[src/rtl/pipe_pkg.sv]
// Shared types and constants for the generic vector-pipeline stage register.
package pipe_pkg;

  typedef enum logic [1:0] {
    EMPTY = 2'd0,
    ONE   = 2'd1,
    FULL  = 2'd2
  } skid_state_t;

  localparam int DEF_CTRL_W = 6;
  localparam int DEF_DATA_W = 92;
  localparam int DEF_CNT_W  = 16;

  localparam int CTRL_PCSRC = 0;
  localparam int CTRL_SWR   = 1;
  localparam int CTRL_VWR   = 2;
  localparam int CTRL_HWR   = 3;
  localparam int CTRL_M2R   = 4;
  localparam int CTRL_MWR   = 5;

  // True when a control word would commit any architectural write downstream.
  function automatic logic ctrl_commits(input logic [DEF_CTRL_W-1:0] ctrl);
    return ctrl[CTRL_SWR] | ctrl[CTRL_VWR] | ctrl[CTRL_HWR] |
           ctrl[CTRL_MWR] | ctrl[CTRL_M2R] | ctrl[CTRL_PCSRC];
  endfunction

endpackage

[src/rtl/sat_counter.sv]
// Saturating up-counter with synchronous clear taking priority over increment.
module sat_counter #(
  parameter int W = 16
) (
  input  logic         clk,
  input  logic         reset,
  input  logic         inc,
  input  logic         clr,
  output logic [W-1:0] cnt
);

  // Count up on inc, stick at all-ones, clear wins over increment.
  always_ff @(posedge clk or posedge reset) begin
    if (reset) begin
      cnt <= '0;
    end else if (clr) begin
      cnt <= '0;
    end else if (inc && (cnt != {W{1'b1}})) begin
      cnt <= cnt + 1'b1;
    end
  end

endmodule

[src/rtl/pipe_stage_skid.sv]
// Generic pipeline stage register with valid/ready handshake, 2-entry skid
// buffer, flush-to-bubble, and saturating stall/bubble statistics.
module pipe_stage_skid
  import pipe_pkg::*;
#(
  parameter int CTRL_W = DEF_CTRL_W,
  parameter int DATA_W = DEF_DATA_W,
  parameter int CNT_W  = DEF_CNT_W
) (
  input  logic              clk,
  input  logic              reset,
  input  logic              flush,
  input  logic              clr_stats,
  input  logic              in_valid,
  output logic              in_ready,
  input  logic [CTRL_W-1:0] in_ctrl,
  input  logic [DATA_W-1:0] in_data,
  output logic              out_valid,
  input  logic              out_ready,
  output logic [CTRL_W-1:0] out_ctrl,
  output logic [DATA_W-1:0] out_data,
  output logic [1:0]        occupancy,
  output logic [CNT_W-1:0]  stall_cnt,
  output logic [CNT_W-1:0]  bubble_cnt
);

  skid_state_t       state_q;
  skid_state_t       state_d;
  logic              in_ready_q;
  logic [CTRL_W-1:0] main_ctrl;
  logic [DATA_W-1:0] main_data;
  logic [CTRL_W-1:0] skid_ctrl;
  logic [DATA_W-1:0] skid_data;

  logic accept;
  logic drain;
  logic load_main_in;
  logic load_main_skid;
  logic load_skid_in;

  // A flush cycle discards the incoming beat even when in_ready is high.
  assign accept    = in_valid & in_ready_q & ~flush;
  assign out_valid = (state_q != EMPTY);
  assign drain     = out_valid & out_ready;

  assign in_ready  = in_ready_q;
  assign out_ctrl  = out_valid ? main_ctrl : '0;
  assign out_data  = main_data;
  assign occupancy = state_q;

  // Next-state and register-steering decisions for the EMPTY/ONE/FULL buffer.
  always_comb begin
    state_d        = state_q;
    load_main_in   = 1'b0;
    load_main_skid = 1'b0;
    load_skid_in   = 1'b0;
    if (flush) begin
      state_d = EMPTY;
    end else begin
      unique case (state_q)
        EMPTY: begin
          if (accept) begin
            state_d      = ONE;
            load_main_in = 1'b1;
          end
        end
        ONE: begin
          if (accept && drain) begin
            load_main_in = 1'b1;
          end else if (accept) begin
            state_d      = FULL;
            load_skid_in = 1'b1;
          end else if (drain) begin
            state_d = EMPTY;
          end
        end
        FULL: begin
          if (drain) begin
            state_d        = ONE;
            load_main_skid = 1'b1;
          end
        end
        default: state_d = EMPTY;
      endcase
    end
  end

  // State register; in_ready is registered from the next state so it never
  // depends combinationally on out_ready.
  always_ff @(posedge clk or posedge reset) begin
    if (reset) begin
      state_q    <= EMPTY;
      in_ready_q <= 1'b1;
    end else begin
      state_q    <= state_d;
      in_ready_q <= (state_d != FULL);
    end
  end

  // Main and skid storage; flush zeroes control bits but leaves payload alone.
  always_ff @(posedge clk or posedge reset) begin
    if (reset) begin
      main_ctrl <= '0;
      main_data <= '0;
      skid_ctrl <= '0;
      skid_data <= '0;
    end else if (flush) begin
      main_ctrl <= '0;
      skid_ctrl <= '0;
    end else begin
      if (load_main_in) begin
        main_ctrl <= in_ctrl;
        main_data <= in_data;
      end else if (load_main_skid) begin
        main_ctrl <= skid_ctrl;
        main_data <= skid_data;
      end
      if (load_skid_in) begin
        skid_ctrl <= in_ctrl;
        skid_data <= in_data;
      end
    end
  end

  sat_counter #(.W(CNT_W)) u_stall_cnt (
    .clk   (clk),
    .reset (reset),
    .inc   (out_valid & ~out_ready),
    .clr   (clr_stats),
    .cnt   (stall_cnt)
  );

  sat_counter #(.W(CNT_W)) u_bubble_cnt (
    .clk   (clk),
    .reset (reset),
    .inc   (~out_valid),
    .clr   (clr_stats),
    .cnt   (bubble_cnt)
  );

endmodule

[config.mk]
export PLATFORM = ihp-sg13g2
export DESIGN_NAME = pipe_stage_skid
export DESIGN_NICKNAME = d
export VERILOG_FILES = /design/src/rtl/pipe_pkg.sv /design/src/rtl/sat_counter.sv /design/src/rtl/pipe_stage_skid.sv
export SDC_FILE = /design/constraint.sdc
export NUM_CORES = 1
export LEC_CHECK = 0
export ABC_AREA = 0
export BUFFER_PORTS_ARGS = -buffer_cell sg13g2_buf_2
export CAP_MARGIN = 20
export CORE_ASPECT_RATIO = 1.2
export CORE_UTILIZATION = 55
export DETAILED_ROUTE_END_ITERATION = 8
export HOLD_SLACK_MARGIN = 0.15
export PLACE_DENSITY = 0.79
export SYNTH_ARGS = -nofsm -noshare
export SYNTH_HDL_FRONTEND = slang
export SYNTH_HIERARCHICAL = 1
export SYNTH_SLANG_ARGS = --single-unit
[constraint.sdc]
create_clock -name clk -period 4.58 [get_ports clk]
set_input_delay 0.229 -clock clk [delete_from_list [all_inputs] [get_ports clk]]
set_output_delay 0.229 -clock clk [all_outputs]
set_load 0.01 [all_outputs]
==> results of run 1 <==
flip-flops by register name, indices dropped and copies added, names as in the netlist:
signal / count
out_data: 92
skid_data: 92
u_bubble_cnt/cnt: 16
u_stall_cnt/cnt: 16
main_ctrl: 6
skid_ctrl: 6
occupancy: 2
in_ready: 1
cells in the final DEF, fill, tap and decap left out:
cell type and count:
a21oi_1 32, a21oi_2 1, a221oi_1 2, a22oi_1 7, and2_1 1, and3_1 5
and4_1 6, buf_1 86, buf_16 32, buf_2 238, buf_8 9, dfrbpq_1 231
dlygate4sd3_1 102, inv_1 24, mux2_1 281, mux2_2 2, nand2_1 22, nand2b_1 2
nand3_1 11, nand3b_1 4, nand4_1 10, nor2_1 29, nor2_2 1, nor2b_1 9
nor2b_2 3, nor3_1 32, nor4_2 5, o21ai_1 10, or4_2 2
cell type report:
class | count | share of cell area (%)
Timing Repair Buffer | 426 | 18.1
Inverter | 23 | 0.510
Clock buffer | 41 | 6.77
Clock inverter | 1 | 0.0222
Sequential cell | 231 | 46.1
Multi-Input combinational cell | 477 | 28.5
final timing paths:
| path | from | endpoint | slack [ps] | cells after the start |
|---|---|---|---|---|
| setup / recovery | out_ready | out_data[80] | 2500 | 10 |
| hold / removal | clr_stats | u_bubble_cnt/cnt[7] | 210 | 3 |
| setup reg to reg | occupancy[1] | out_data[67] | 2580 | 8 |
| hold reg to reg | skid_ctrl[4] | skid_ctrl[4] | 300 | 2 |
| max in group asynchronous | reset | out_data[56] | 2700 | 8 |
| min in group asynchronous | reset | u_bubble_cnt/cnt[8] | 560 | 3 |
where the power goes:
| part | switching, mW | internal (mW) |
|---|---|---|
| registers | 0.220 | 3.53 |
| clock network | 0.576 | 1.16 |
| logic | 0.397 | 0.655 |
| total | 1.19 | 5.34 |
worst max-delay path, stage by stage:
cell,delay (ps)
dlygate4sd3_1,360
buf_2,130
nor2b_2,70
nor4_2,130
buf_1,230
buf_1,220
buf_1,240
buf_1,280
mux2_1,230
mux2_1,120
cells by family (layout without fill, tap and decap cells):
group           after synthesis  in the layout
mux                         283            283
buf+inv                      69            491
simple gates                142            142
flops                       231            231
compound gates               52             52
metrics by stage:
stage / hold slack [ps] / area (sq um)
6_report: 207 / 24600
5_1_grt: 202 / 24600
4_1_cts: 151 / 24500
3_5_place_dp: 295 / 21200
3_3_place_gp: 289 / 21200
2_1_floorplan: 278 / 19300
layer usage:
| layer | routed length (um) | vias up | GRT usage [%] |
|---|---|---|---|
| Metal1 | - | 3813 | - |
| Metal2 | 20700 | 3510 | 25.7 |
| Metal3 | 16200 | 151 | 15.0 |
| Metal4 | 1080 | 0 | 0.273 |
| Metal5 | 0 | - | 0 |
==> key figures, run 1 <==
Synthesis
  – Cell accounting for the most synthesized area: dfrbpq_1
  – Part of the Yosys area used for sequential elements: roughly three fifths
  – Synth top cells by count: mux2_1, dfrbpq_1, a21oi_1, nor3_1, nor2_1
  – Ys flop type: dfrbpq_1
  – Post-synth top area share: 58.5%
  – Synthesized flop and latch total: 231
  – Largest cells by area after synthesis: dfrbpq_1, mux2_1, buf_16, a21oi_1, nor3_1
  – Syn. warnings: 5
  – Post-synthesis xor/xnor area fraction: 0%
  – Post-synthesis compound-gate area fraction: 2.59%
  – Netlist cell types: 29
  – Largest family of logic cells by synthesized area: multiplexers
  – Most common cell in the netlist: mux2_1
  – Mean post-synth cell area: 24.9 sq um
  – Cell area after synthesis: 0.0193 sq mm
  – Post-synthesis mux area share: 26.6%
  – Syn Inst Count: 777
  – Synth Net Count: 881
  – Simple logic cell fraction of the synthesized area: 7.08%

Floorplanning
  – Die Y: about 240 um
  – Site Rows: 53
  – Core Region: 0.0342 sq mm
  – Starting Density: 56.5%
  – Io pins: 238
  – Die W: ~210 um
  – Tap cells: 0
  – Die area: 0.0496 sq mm

Place
  – Pre-CTS setup slack: 2580 ps
  – Detailed Place HPWL: 27500 um
  – Port Buffer Count: 237
  – Placed Instances: 1055
  – Placer Congestion: roughly 0.56

Clock tree
  – Clock Sinks: about 230
  – Post_cts resized: 0
  – Bufs on Longest Clock Path: 3
  – CTS root buffer: buf_8
  – Clock slew at reported path FFs: around 20 ps
  – # hold bufs at CTS: slightly below 100
  – Setup repair bufs after CTS: 0
  – CTS tree: done
  – Num CTS Buffers: 38
  – H-tree Lvls: 3
  – Worst-Skew Late Latency: 290 ps

Timing
  – Setup repair after global routing missed its margin: no
  – Final hold vios: 0
  – Fmax: 482 MHz
  – Max-fanout violation count: 0
  – Tightest Pin Transition: 342 ps
  – Minimum clock period after layout: 2080 ps
  – Fin worst setup slack: 2500 ps
  – Max-slew headroom: 86.3%
  – Clock skew: 7.86 ps
  – Setup TNS: 0 ps
  – Setup-failing EPs final: 0
  – Slew Viols, Final: 0
  – Post-route clock period utilization: 45.3%

Routing
  – Drt first pass iters: 4
  – DRC: 0
  – DR WL/cell: 31.7 um
  – Routed vias: 7474
  – Detail Route Antenna Nets: 0
  – Drt total wl: 38000 um
  – Initial DRC count: between 300 and 400
  – Vias per inst: ~6.2

Cells and area
  – Layout area overhead: 27.0%
  – Register Area: 0.0113 sq mm
  – Ant. Diodes: 0
  – Share of layout cells above drive strength 1: 24.4%
  – Nets: 1301
  – Final cell count without fillers: 1199
  – Fill count: 1314
  – Post-layout util: 71.8%
  – Area of the multi-input gates: 0.00701 sq mm

Worst setup path
  – Startpoint Class: primary input
  – Crit path arrival time: 2240 ps
  – Worst-path fanout max: 8
  – CP required: 4740 ps
  – Worst setup EP type: flip-flop
  – Critical path type: primary input to flip-flop

Global route
  – Total Routing Usage GR: under 10%
  – Antenna violations before repair: 0
  – Gr ovfl total: 0
  – Vias in the first global route: 7892
  – Largest net degree at the start of global routing: 9
  – First-pass GRT wire length: 57800 um

Power and ir drop
  – Worst vdd ir: about 2.4 mV
  – Total Power: 6.53 mW
  – LEAKAGE: 840 nW
  – Pwr Density: 266 mW/mm^2

Run
  – Max Cap Violations: 0

Worst hold path
  – Worst Hold Class: primary input to flip-flop

Run status
  – Status: finished clean
No activity file was read; power rests on OpenSTA's default activity.
==> inputs of run 2 (changes only) <==
Settings changed: ABC_AREA 0 to 1, CORE_UTILIZATION 55 to 51, PLACE_DENSITY 0.79 to 0.76.
Clock period 4.58 ns to 1.85 ns, I/O delays scaled along.
==> run 2 against run 1 <==
- critical path type is now flip-flop to flip-flop
- critical endpoint is now u_stall_cnt/cnt[3]
- core utilization decreased by 7.0 points
- first-iteration DRC count increased by 110%
- die area increased by 17%
- register-to-register slack got worse by 2600 ps
- highest routed layer is now Metal5
==> key figures, run 2 <==
Clock tree
  – Bufs on Longest Clock Path: 3 (unchanged)
  – Clock slew at reported path FFs: 20 ps (about the same)
  – Worst-Skew Late Latency: 300 ps (was 290 ps)
  – CTS root buffer: buf_8 (unchanged)
  – Clock Sinks: 231 (unchanged)
  – H-tree Lvls: 3 (unchanged)
  – CTS tree: done (unchanged)
  – Num CTS Buffers: 38 (unchanged)

Synthesis
  – Cell accounting for the most synthesized area: dfrbpq_1 (unchanged)
  – Ys flop type: dfrbpq_1 (unchanged)
  – Synth top cells by count: nand2_1, dfrbpq_1, inv_1 (was mux2_1, dfrbpq_1, a21oi_1, nor3_1, nor2_1)
  – Cell area after synthesis: 0.0216 sq mm (was 0.0193 sq mm)
  – Part of the Yosys area used for sequential elements: 52.5% (was 58.5%)
  – Syn. warnings: 5 (unchanged)
  – Mean post-synth cell area: 14.9 sq um (was 24.9 sq um)
  – Most common cell in the netlist: nand2_1 (was mux2_1)
  – Synthesized flop and latch total: 231 (unchanged)
  – Synth Net Count: 1551 (was 881)
  – Netlist cell types: 22 (was 29)
  – Largest cells by area after synthesis: dfrbpq_1, nand2_1, o21ai_1, inv_1, nand2_2 (was dfrbpq_1, mux2_1, buf_16, a21oi_1, nor3_1)
  – Post-synth top area share: 52.5% (was 58.5%)
  – Syn Inst Count: 1447 (was 777)

Floorplanning
  – Die area: 0.0579 sq mm (was 0.0496 sq mm)
  – Die W: 223 um (was 206 um)
  – Die Y: 260 um (was 240 um)
  – Io pins: 238 (unchanged)
  – Core Region: 0.0417 sq mm (was 0.0342 sq mm)
  – Starting Density: 51.6% (was 56.5%)
  – Site Rows: 59 (was 53)
  – Tap cells: 0 (unchanged)

Cells and area
  – Commonest non-fill, non-tap cells in the layout: nand2_1, buf_2, dfrbpq_1 (was mux2_1, buf_2, dfrbpq_1)
  – Nets: 2035 (was 1301)
  – Layout area overhead: 25.4% (was 27.0%)
  – Commonest non-fill, non-tap cell in the layout: nand2_1 (was mux2_1)
  – Share of layout cells above drive strength 1: 21.1% (was 24.4%)
  – Fill count: 2002 (was 1314)
  – Ant. Diodes: 0 (unchanged)
  – Final cell count without fillers: 1933 (was 1199)

Routing
  – Initial DRC count: 711 (was 343)
  – Routed vias: 10673 (was 7474)
  – Drt first pass iters: 5 (was 4)
  – Drt total wl: 44200 um (was 38000 um)
  – Detail Route Antenna Nets: 0 (unchanged)
  – DRC: 0 (unchanged)
  – DR WL/cell: 22.8 um (was 31.7 um)
  – Vias per inst: 5.52 (was 6.23)

Run
  – Max Cap Violations: 0 (unchanged)

Worst setup path
  – Reg-to-reg startpoint: u_stall_cnt/cnt[0] (was occupancy[1])
  – Worst setup path end: u_stall_cnt/cnt[3] (was out_data[80])
  – Worst R2R End: u_stall_cnt/cnt[3] (was out_data[67])
  – Critical path type: flip-flop to flip-flop (was primary input to flip-flop)
  – Crit path arrival time: 2020 ps (was 2240 ps)
  – Worst-path fanout max: 8 (unchanged)
  – Worst R2R Path Depth: 11 (was 8)
  – Crit path from: u_stall_cnt/cnt[0] (was out_ready)
  – Startpoint Class: flip-flop (was primary input)
  – CP required: 2020 ps (was 4740 ps)
  – R2R setup slack: 4 ps (was 2580 ps)
  – Worst setup EP type: flip-flop (unchanged)

Timing
  – Tightest Pin Transition: 285 ps (was 342 ps)
  – Slew Viols, Final: 0 (unchanged)
  – Fmax: 542 MHz
  – Setup repair after global routing missed its margin: yes (was no)
  – Setup TNS: 0 ps (unchanged)
  – Clock skew: 8.24 ps (was 7.86 ps)
  – Final hold vios: 0 (unchanged)
  – Minimum clock period after layout: 1850 ps
  – Max-slew headroom: 88.6% (was 86.3%)
  – Setup-failing EPs final: 0 (unchanged)
  – Fin worst setup slack: 3.50 ps (was 2500 ps)
  – Max-fanout violation count: 0 (unchanged)
  – Post-route clock period utilization: 99.8%
  – Hold slack: 281 ps (was 207 ps)

Global route
  – Total Routing Usage GR: 9.79% (was 9.99%)
  – GRT busiest layer: Metal2 (unchanged)
  – Antenna violations before repair: 0 (unchanged)
  – First-pass GRT wire length: 68500 um (was 57800 um)
  – Metal2 Use GR: 24.4% (was 25.7%)
  – Vias in the first global route: 10459 (was 7892)
  – GR Util Metal3: 15.1% (was 15.0%)
  – GR Util Metal4: 0.485% (was 0.273%)
  – Largest net degree at the start of global routing: 9 (unchanged)
  – Gr ovfl total: 0 (unchanged)

Place
  – Placed Instances: 1769 (was 1055)
  – Pre-CTS setup slack: 52.3 ps (was 2580 ps)
  – Port Buffer Count: 237 (unchanged)
  – Detailed Place HPWL: 31700 um (was 27500 um)
  – Placer Congestion: 0.539 (was 0.559)

Power and ir drop
  – Clock share of power: 29.0% (was 26.5%)
  – Pwr Density: 555 mW/mm^2 (was 266 mW/mm^2)
  – LEAKAGE: 1140 nW (was 840 nW)
  – Switch Pwr: 2.98 mW (was 1.19 mW)
  – Worst vdd ir: 14.0 mV (was 2.41 mV)
  – Total Power: 15.0 mW (was 6.53 mW)
  – Comb power frac: 13.4% (was 16.1%)
  – Reg power frac: 57.6% (was 57.4%)
  – Power Internal: 12.0 mW (was 5.34 mW)
  – Sw Share: 19.9% (was 18.3%)

Worst hold path
  – Worst Hold Class: primary input to flip-flop (unchanged)

Run status
  – Status: finished clean (unchanged)
## run 2: cell types whose count changed in the layout (fill, tap and decap cells not counted), moves of 6 or more
cell | previous run | this run
nand2_2 | 0 | 89
nand2_1 | 22 | 482
nor3_1 | 32 | 26
inv_1 | 24 | 223
and4_1 | 6 | 0
nor3_2 | 0 | 7
nand3_1 | 11 | 40
buf_1 | 86 | 160
mux2_1 | 281 | 0
a22oi_1 | 7 | 0
a21oi_1 | 32 | 5
buf_2 | 238 | 256
o21ai_1 | 10 | 193
nor2_1 | 29 | 39
## run 2: area by class of cell
class | instances | area [sq um] | share of cell area, %
Multi-Input combinational cell | 913 | 7590 | 28.1
Inverter | 225 | 1240 | 4.60
Sequential cell | 231 | 11300 | 41.9
Clock inverter | 1 | 5.44 | 0.0201
Clock buffer | 41 | 1660 | 6.15
Timing Repair Buffer | 522 | 5210 | 19.3
## run 2: worst min-delay path by stage
| stage | startpoint | depth (start not counted) | end | slack [ps] |
|---|---|---|---|---|
| CTS | in_valid | 6 | main_ctrl[1] | 260 |
| finish | in_valid | 6 | main_ctrl[1] | 280 |
| floorplan | out_ready | 1 | in_ready | 150 |
| global placement | out_ready | 2 | occupancy[1] | 270 |
| detailed placement | out_ready | 2 | in_ready | 280 |
| global route | in_valid | 6 | main_ctrl[1] | 290 |
## run 2: per-stage QoR
stage                     instance area, sq um  util, %
after floorplan                          21600        -
after global placement                   23500     56.3
after detailed placement                 23500     56.3
after CTS                                26800     64.3
after global routing                     27000     64.8
final                                    27000     64.8
## run 2: what timing repair did
item	4_1_cts	5_1_grt
resized for setup	0	16
setup endpoints to repair	0	29
endpoints found under the hold margin	208	0
hold buffers	102	0
setup buffers	0	20
## run 2: per-layer routing
layer | share of wire, % | vias to the layer above | routed length (um)
Metal3 | 43 | 309 | 19100
Metal1 | - | 5593 | -
Metal5 | 0.070 | - | 31
Metal4 | 3.6 | 8 | 1600
Metal2 | 53 | 4763 | 23500
## run 2: cells by family after synthesis
logic type             synth area share, %
and+or+nand+nor                       26.8
buffers and inverters                 12.3
DFF                                   52.5
AOI/OAI and AO/OA                     8.40
## run 2: critical path: stages, from the launching register on
cell and delay, ps:
dfrbpq_2 210, nand2_2 70, nor3_2 150, nand4_1 220, nor3_2 210, nand4_1 200, nor3_2 160, nand3_1 140
nand2_2 80, buf_4 120, nand3_1 110, nand2_1 60
## run 2: power by group through the flow
stage	combinational [mW]	clock, mW	sequential, mW
finish	2.01	4.35	8.64
floorplan	1.12	0	8.69
CTS	1.99	4.38	8.64
global placement	1.79	0	8.66
detailed placement	1.84	0	8.68
global route	2.26	4.57	8.73
==> inputs of run 3 (changes only) <==
Settings changed: CELL_PAD_IN_SITES_DETAIL_PLACEMENT set to 0, CELL_PAD_IN_SITES_GLOBAL_PLACEMENT set to 2, CORE_UTILIZATION 51 to 32, PLACE_DENSITY 0.76 to 0.74.
==> run 3 against run 2 <==
- routed wire length up 5.9%
- die area is 50% higher
- sequential cell count unchanged
- core utilization fell by 24 points
- critical path type unchanged
- sequential share of layout area fell by 0.32 points
- sequential power barely moved
- global-route usage is 2.7 points lower
- total power rose by 2.7%
- critical path depth grew 2
- cell area grew 0.70%
- highest routed layer is now Metal4
- setup slack gained 150 ps
- critical endpoint is now u_stall_cnt/cnt[11]
==> key figures, run 3 (synthesis results as in run 2) <==
Clock tree
  – CTS tree: done (unchanged)
  – Bufs on Longest Clock Path: 3 (unchanged)
  – Clock slew at reported path FFs: 20 ps (about the same)
  – H-tree Lvls: 3 (unchanged)
  – Num CTS Buffers: 38 (unchanged)
  – Worst-Skew Late Latency: 260 ps (was 300 ps)
  – Clock Sinks: 231 (unchanged)
  – CTS root buffer: buf_16 (was buf_8)

Worst hold path
  – Min-Delay Startpoint: skid_data[49] (was in_valid)
  – Worst Hold Class: flip-flop to flip-flop (was primary input to flip-flop)

Cells and area
  – Layout area overhead: 26.3% (was 25.4%)
  – Ant. Diodes: 0 (unchanged)
  – Final cell count without fillers: 1930 (was 1933)
  – Nets: 2032 (was 2035)
  – Commonest non-fill, non-tap cell in the layout: nand2_1 (unchanged)
  – Share of layout cells above drive strength 1: 20.6% (was 21.1%)
  – Commonest non-fill, non-tap cells in the layout: nand2_1, buf_2, dfrbpq_1 (unchanged)

Timing
  – Slew Viols, Final: 0 (unchanged)
  – Clock skew: 4.23 ps (was 8.24 ps)
  – Fmax: 589 MHz (was 542 MHz)
  – Hold slack: 285 ps (was 281 ps)
  – Max-slew headroom: 89.5% (was 88.6%)
  – Fin worst setup slack: 152 ps (was 3.50 ps)
  – Final hold vios: 0 (unchanged)
  – Minimum clock period after layout: 1700 ps (was 1850 ps)
  – Setup-failing EPs final: 0 (unchanged)
  – Max-fanout violation count: 0 (unchanged)
  – Tightest Pin Transition: 263 ps (was 285 ps)
  – Post-route clock period utilization: 91.8% (was 99.8%)

Routing
  – DR WL/cell: 24.2 um (was 22.8 um)
  – Drt first pass iters: 5 (unchanged)
  – Vias per inst: 5.25 (was 5.52)
  – Initial DRC count: 313 (was 711)
  – Detail Route Antenna Nets: 0 (unchanged)
  – DRC: 0 (unchanged)
  – Routed vias: 10131 (was 10673)
  – Drt total wl: 46800 um (was 44200 um)

Global route
  – Gr ovfl total: 0 (unchanged)
  – Antenna violations before repair: 0 (unchanged)
  – Largest net degree at the start of global routing: 9 (unchanged)
  – Total Routing Usage GR: 7.04% (was 9.79%)
  – Vias in the first global route: 10932 (was 10459)
  – First-pass GRT wire length: 72900 um (was 68500 um)

Worst setup path
  – Bufs and invs on worst path: 2 (was 1)
  – Worst-path fanout max: 7 (was 8)
  – Startpoint Class: flip-flop (unchanged)
  – Delay-heaviest family, CP: simple AND/OR/NAND/NOR gates (unchanged)
  – Cell Chain, Critical Path: nand2_2, nor3_2, nand4_1, buf_2, nor3_2, nand4_1, nor3_2, nand3_1, nand2_2, nand2_2, buf_1, nand2_1, nand2_1 (was nand2_2, nor3_2, nand4_1, nor3_2, nand4_1, nor3_2, nand3_1, nand2_2, buf_4, nand3_1, nand2_1)
  – CP required: 1990 ps (was 2020 ps)
  – Reg-to-reg startpoint: u_stall_cnt/cnt[1] (was u_stall_cnt/cnt[0])
  – Crit path from: u_stall_cnt/cnt[1] (was u_stall_cnt/cnt[0])
  – Worst setup EP type: flip-flop (unchanged)
  – Critical path type: flip-flop to flip-flop (unchanged)
  – Crit path arrival time: 1830 ps (was 2020 ps)
  – Worst stage delay on the critical path: 220 ps (about the same)
  – Slowest cell on the critical path: dfrbpq_1 (was nand4_1)

Power and ir drop
  – Comb power frac: 12.9% (was 13.4%)
  – Sw Share: 19.6% (was 19.9%)
  – Power Internal: 12.4 mW (was 12.0 mW)
  – Switch Pwr: 3.03 mW (was 2.98 mW)
  – Worst vdd ir: 10.4 mV (was 14.0 mV)
  – Pwr Density: 566 mW/mm^2 (was 555 mW/mm^2)
  – Reg power frac: 56.0% (was 57.6%)
  – Clock share of power: 31.1% (was 29.0%)
  – LEAKAGE: 2600 nW (was 1140 nW)

Run
  – Max Cap Violations: 0 (unchanged)

Floorplanning
  – Die W: 272 um (was 223 um)
  – Die area: 0.0868 sq mm (was 0.0579 sq mm)
  – Io pins: 238 (unchanged)
  – Tap cells: 0 (unchanged)
  – Core Region: 0.0662 sq mm (was 0.0417 sq mm)
  – Site Rows: 74 (was 59)
  – Starting Density: 32.6% (was 51.6%)
  – Die Y: 319 um (was 260 um)

Run status
  – Status: finished clean (unchanged)

Place
  – Pre-CTS setup slack: 77.0 ps (was 52.3 ps)
  – Detailed Place HPWL: 36300 um (was 31700 um)
  – Placer Congestion: 0.524 (was 0.539)
  – Placed Instances: 1774 (was 1769)
  – Port Buffer Count: 237 (unchanged)
## run 3: per-stage QoR
step | power (mW) | util [%] | setup TNS (ps) | instance area, sq um
finish | 15.4 | 41.1 | 0 | 27200
global route | 16.0 | 41.1 | -2.66 | 27200
CTS | 15.5 | 41.0 | 0 | 27100
detailed placement | 10.6 | 35.6 | 0 | 23600
global placement | 10.5 | 35.6 | 0 | 23600
floorplan | 9.81 | - | 0 | 21600
## run 3: area by class of cell
class / count / area (sq um)
clock buffers: 41 / 1860
clock inverters: 1 / 5.44
fillers: 4202 / 39000
inverters: 225 / 1240
multi-input cells: 913 / 7580
flip-flops and latches: 231 / 11300
repair buffers: 519 / 5220
## run 3: power groups by stage
stage / clock (mW) / combinational (mW) / sequential, mW
2_1_floorplan: 0 / 1.12 / 8.69
3_3_place_gp: 0 / 1.88 / 8.67
3_5_place_dp: 0 / 1.89 / 8.68
4_1_cts: 4.86 / 2.03 / 8.64
5_1_grt: 5.04 / 2.27 / 8.72
6_report: 4.78 / 1.99 / 8.63
## run 3: worst paths after layout
kind	end	slack, ps	cells past startpoint
setup reg to reg	u_stall_cnt/cnt[11]	150	13
hold / removal	skid_data[49]	290	2
setup / recovery	u_stall_cnt/cnt[11]	150	13
max in group asynchronous	out_data[41]	720	6
min in group asynchronous	u_bubble_cnt/cnt[15]	460	3
hold reg to reg	skid_data[49]	290	2
## run 3: per-layer routing
| metal | track usage, % | wire (um) | share of wire, % | vias to the layer above |
|---|---|---|---|---|
| Metal5 | 0 | 0 | 0 | - |
| Metal4 | 0 | 204 | 0.44 | 0 |
| Metal3 | 11.9 | 21700 | 46 | 48 |
| Metal2 | 16.7 | 24900 | 53 | 4488 |
| Metal1 | - | - | - | 5595 |
## run 3: tightest hold or removal path: stages (launching register included)
cell and delay (ps):
dfrbpq_1 170, nand2_1 40, o21ai_1 40
## run 3: repair_timing
action | CTS | global route
hold endpoints to repair | 204 | 0
gates resized for setup | 0 | 0
setup buffers | 0 | 11
setup endpoints to repair | 0 | 26
hold buffers | 103 | 0
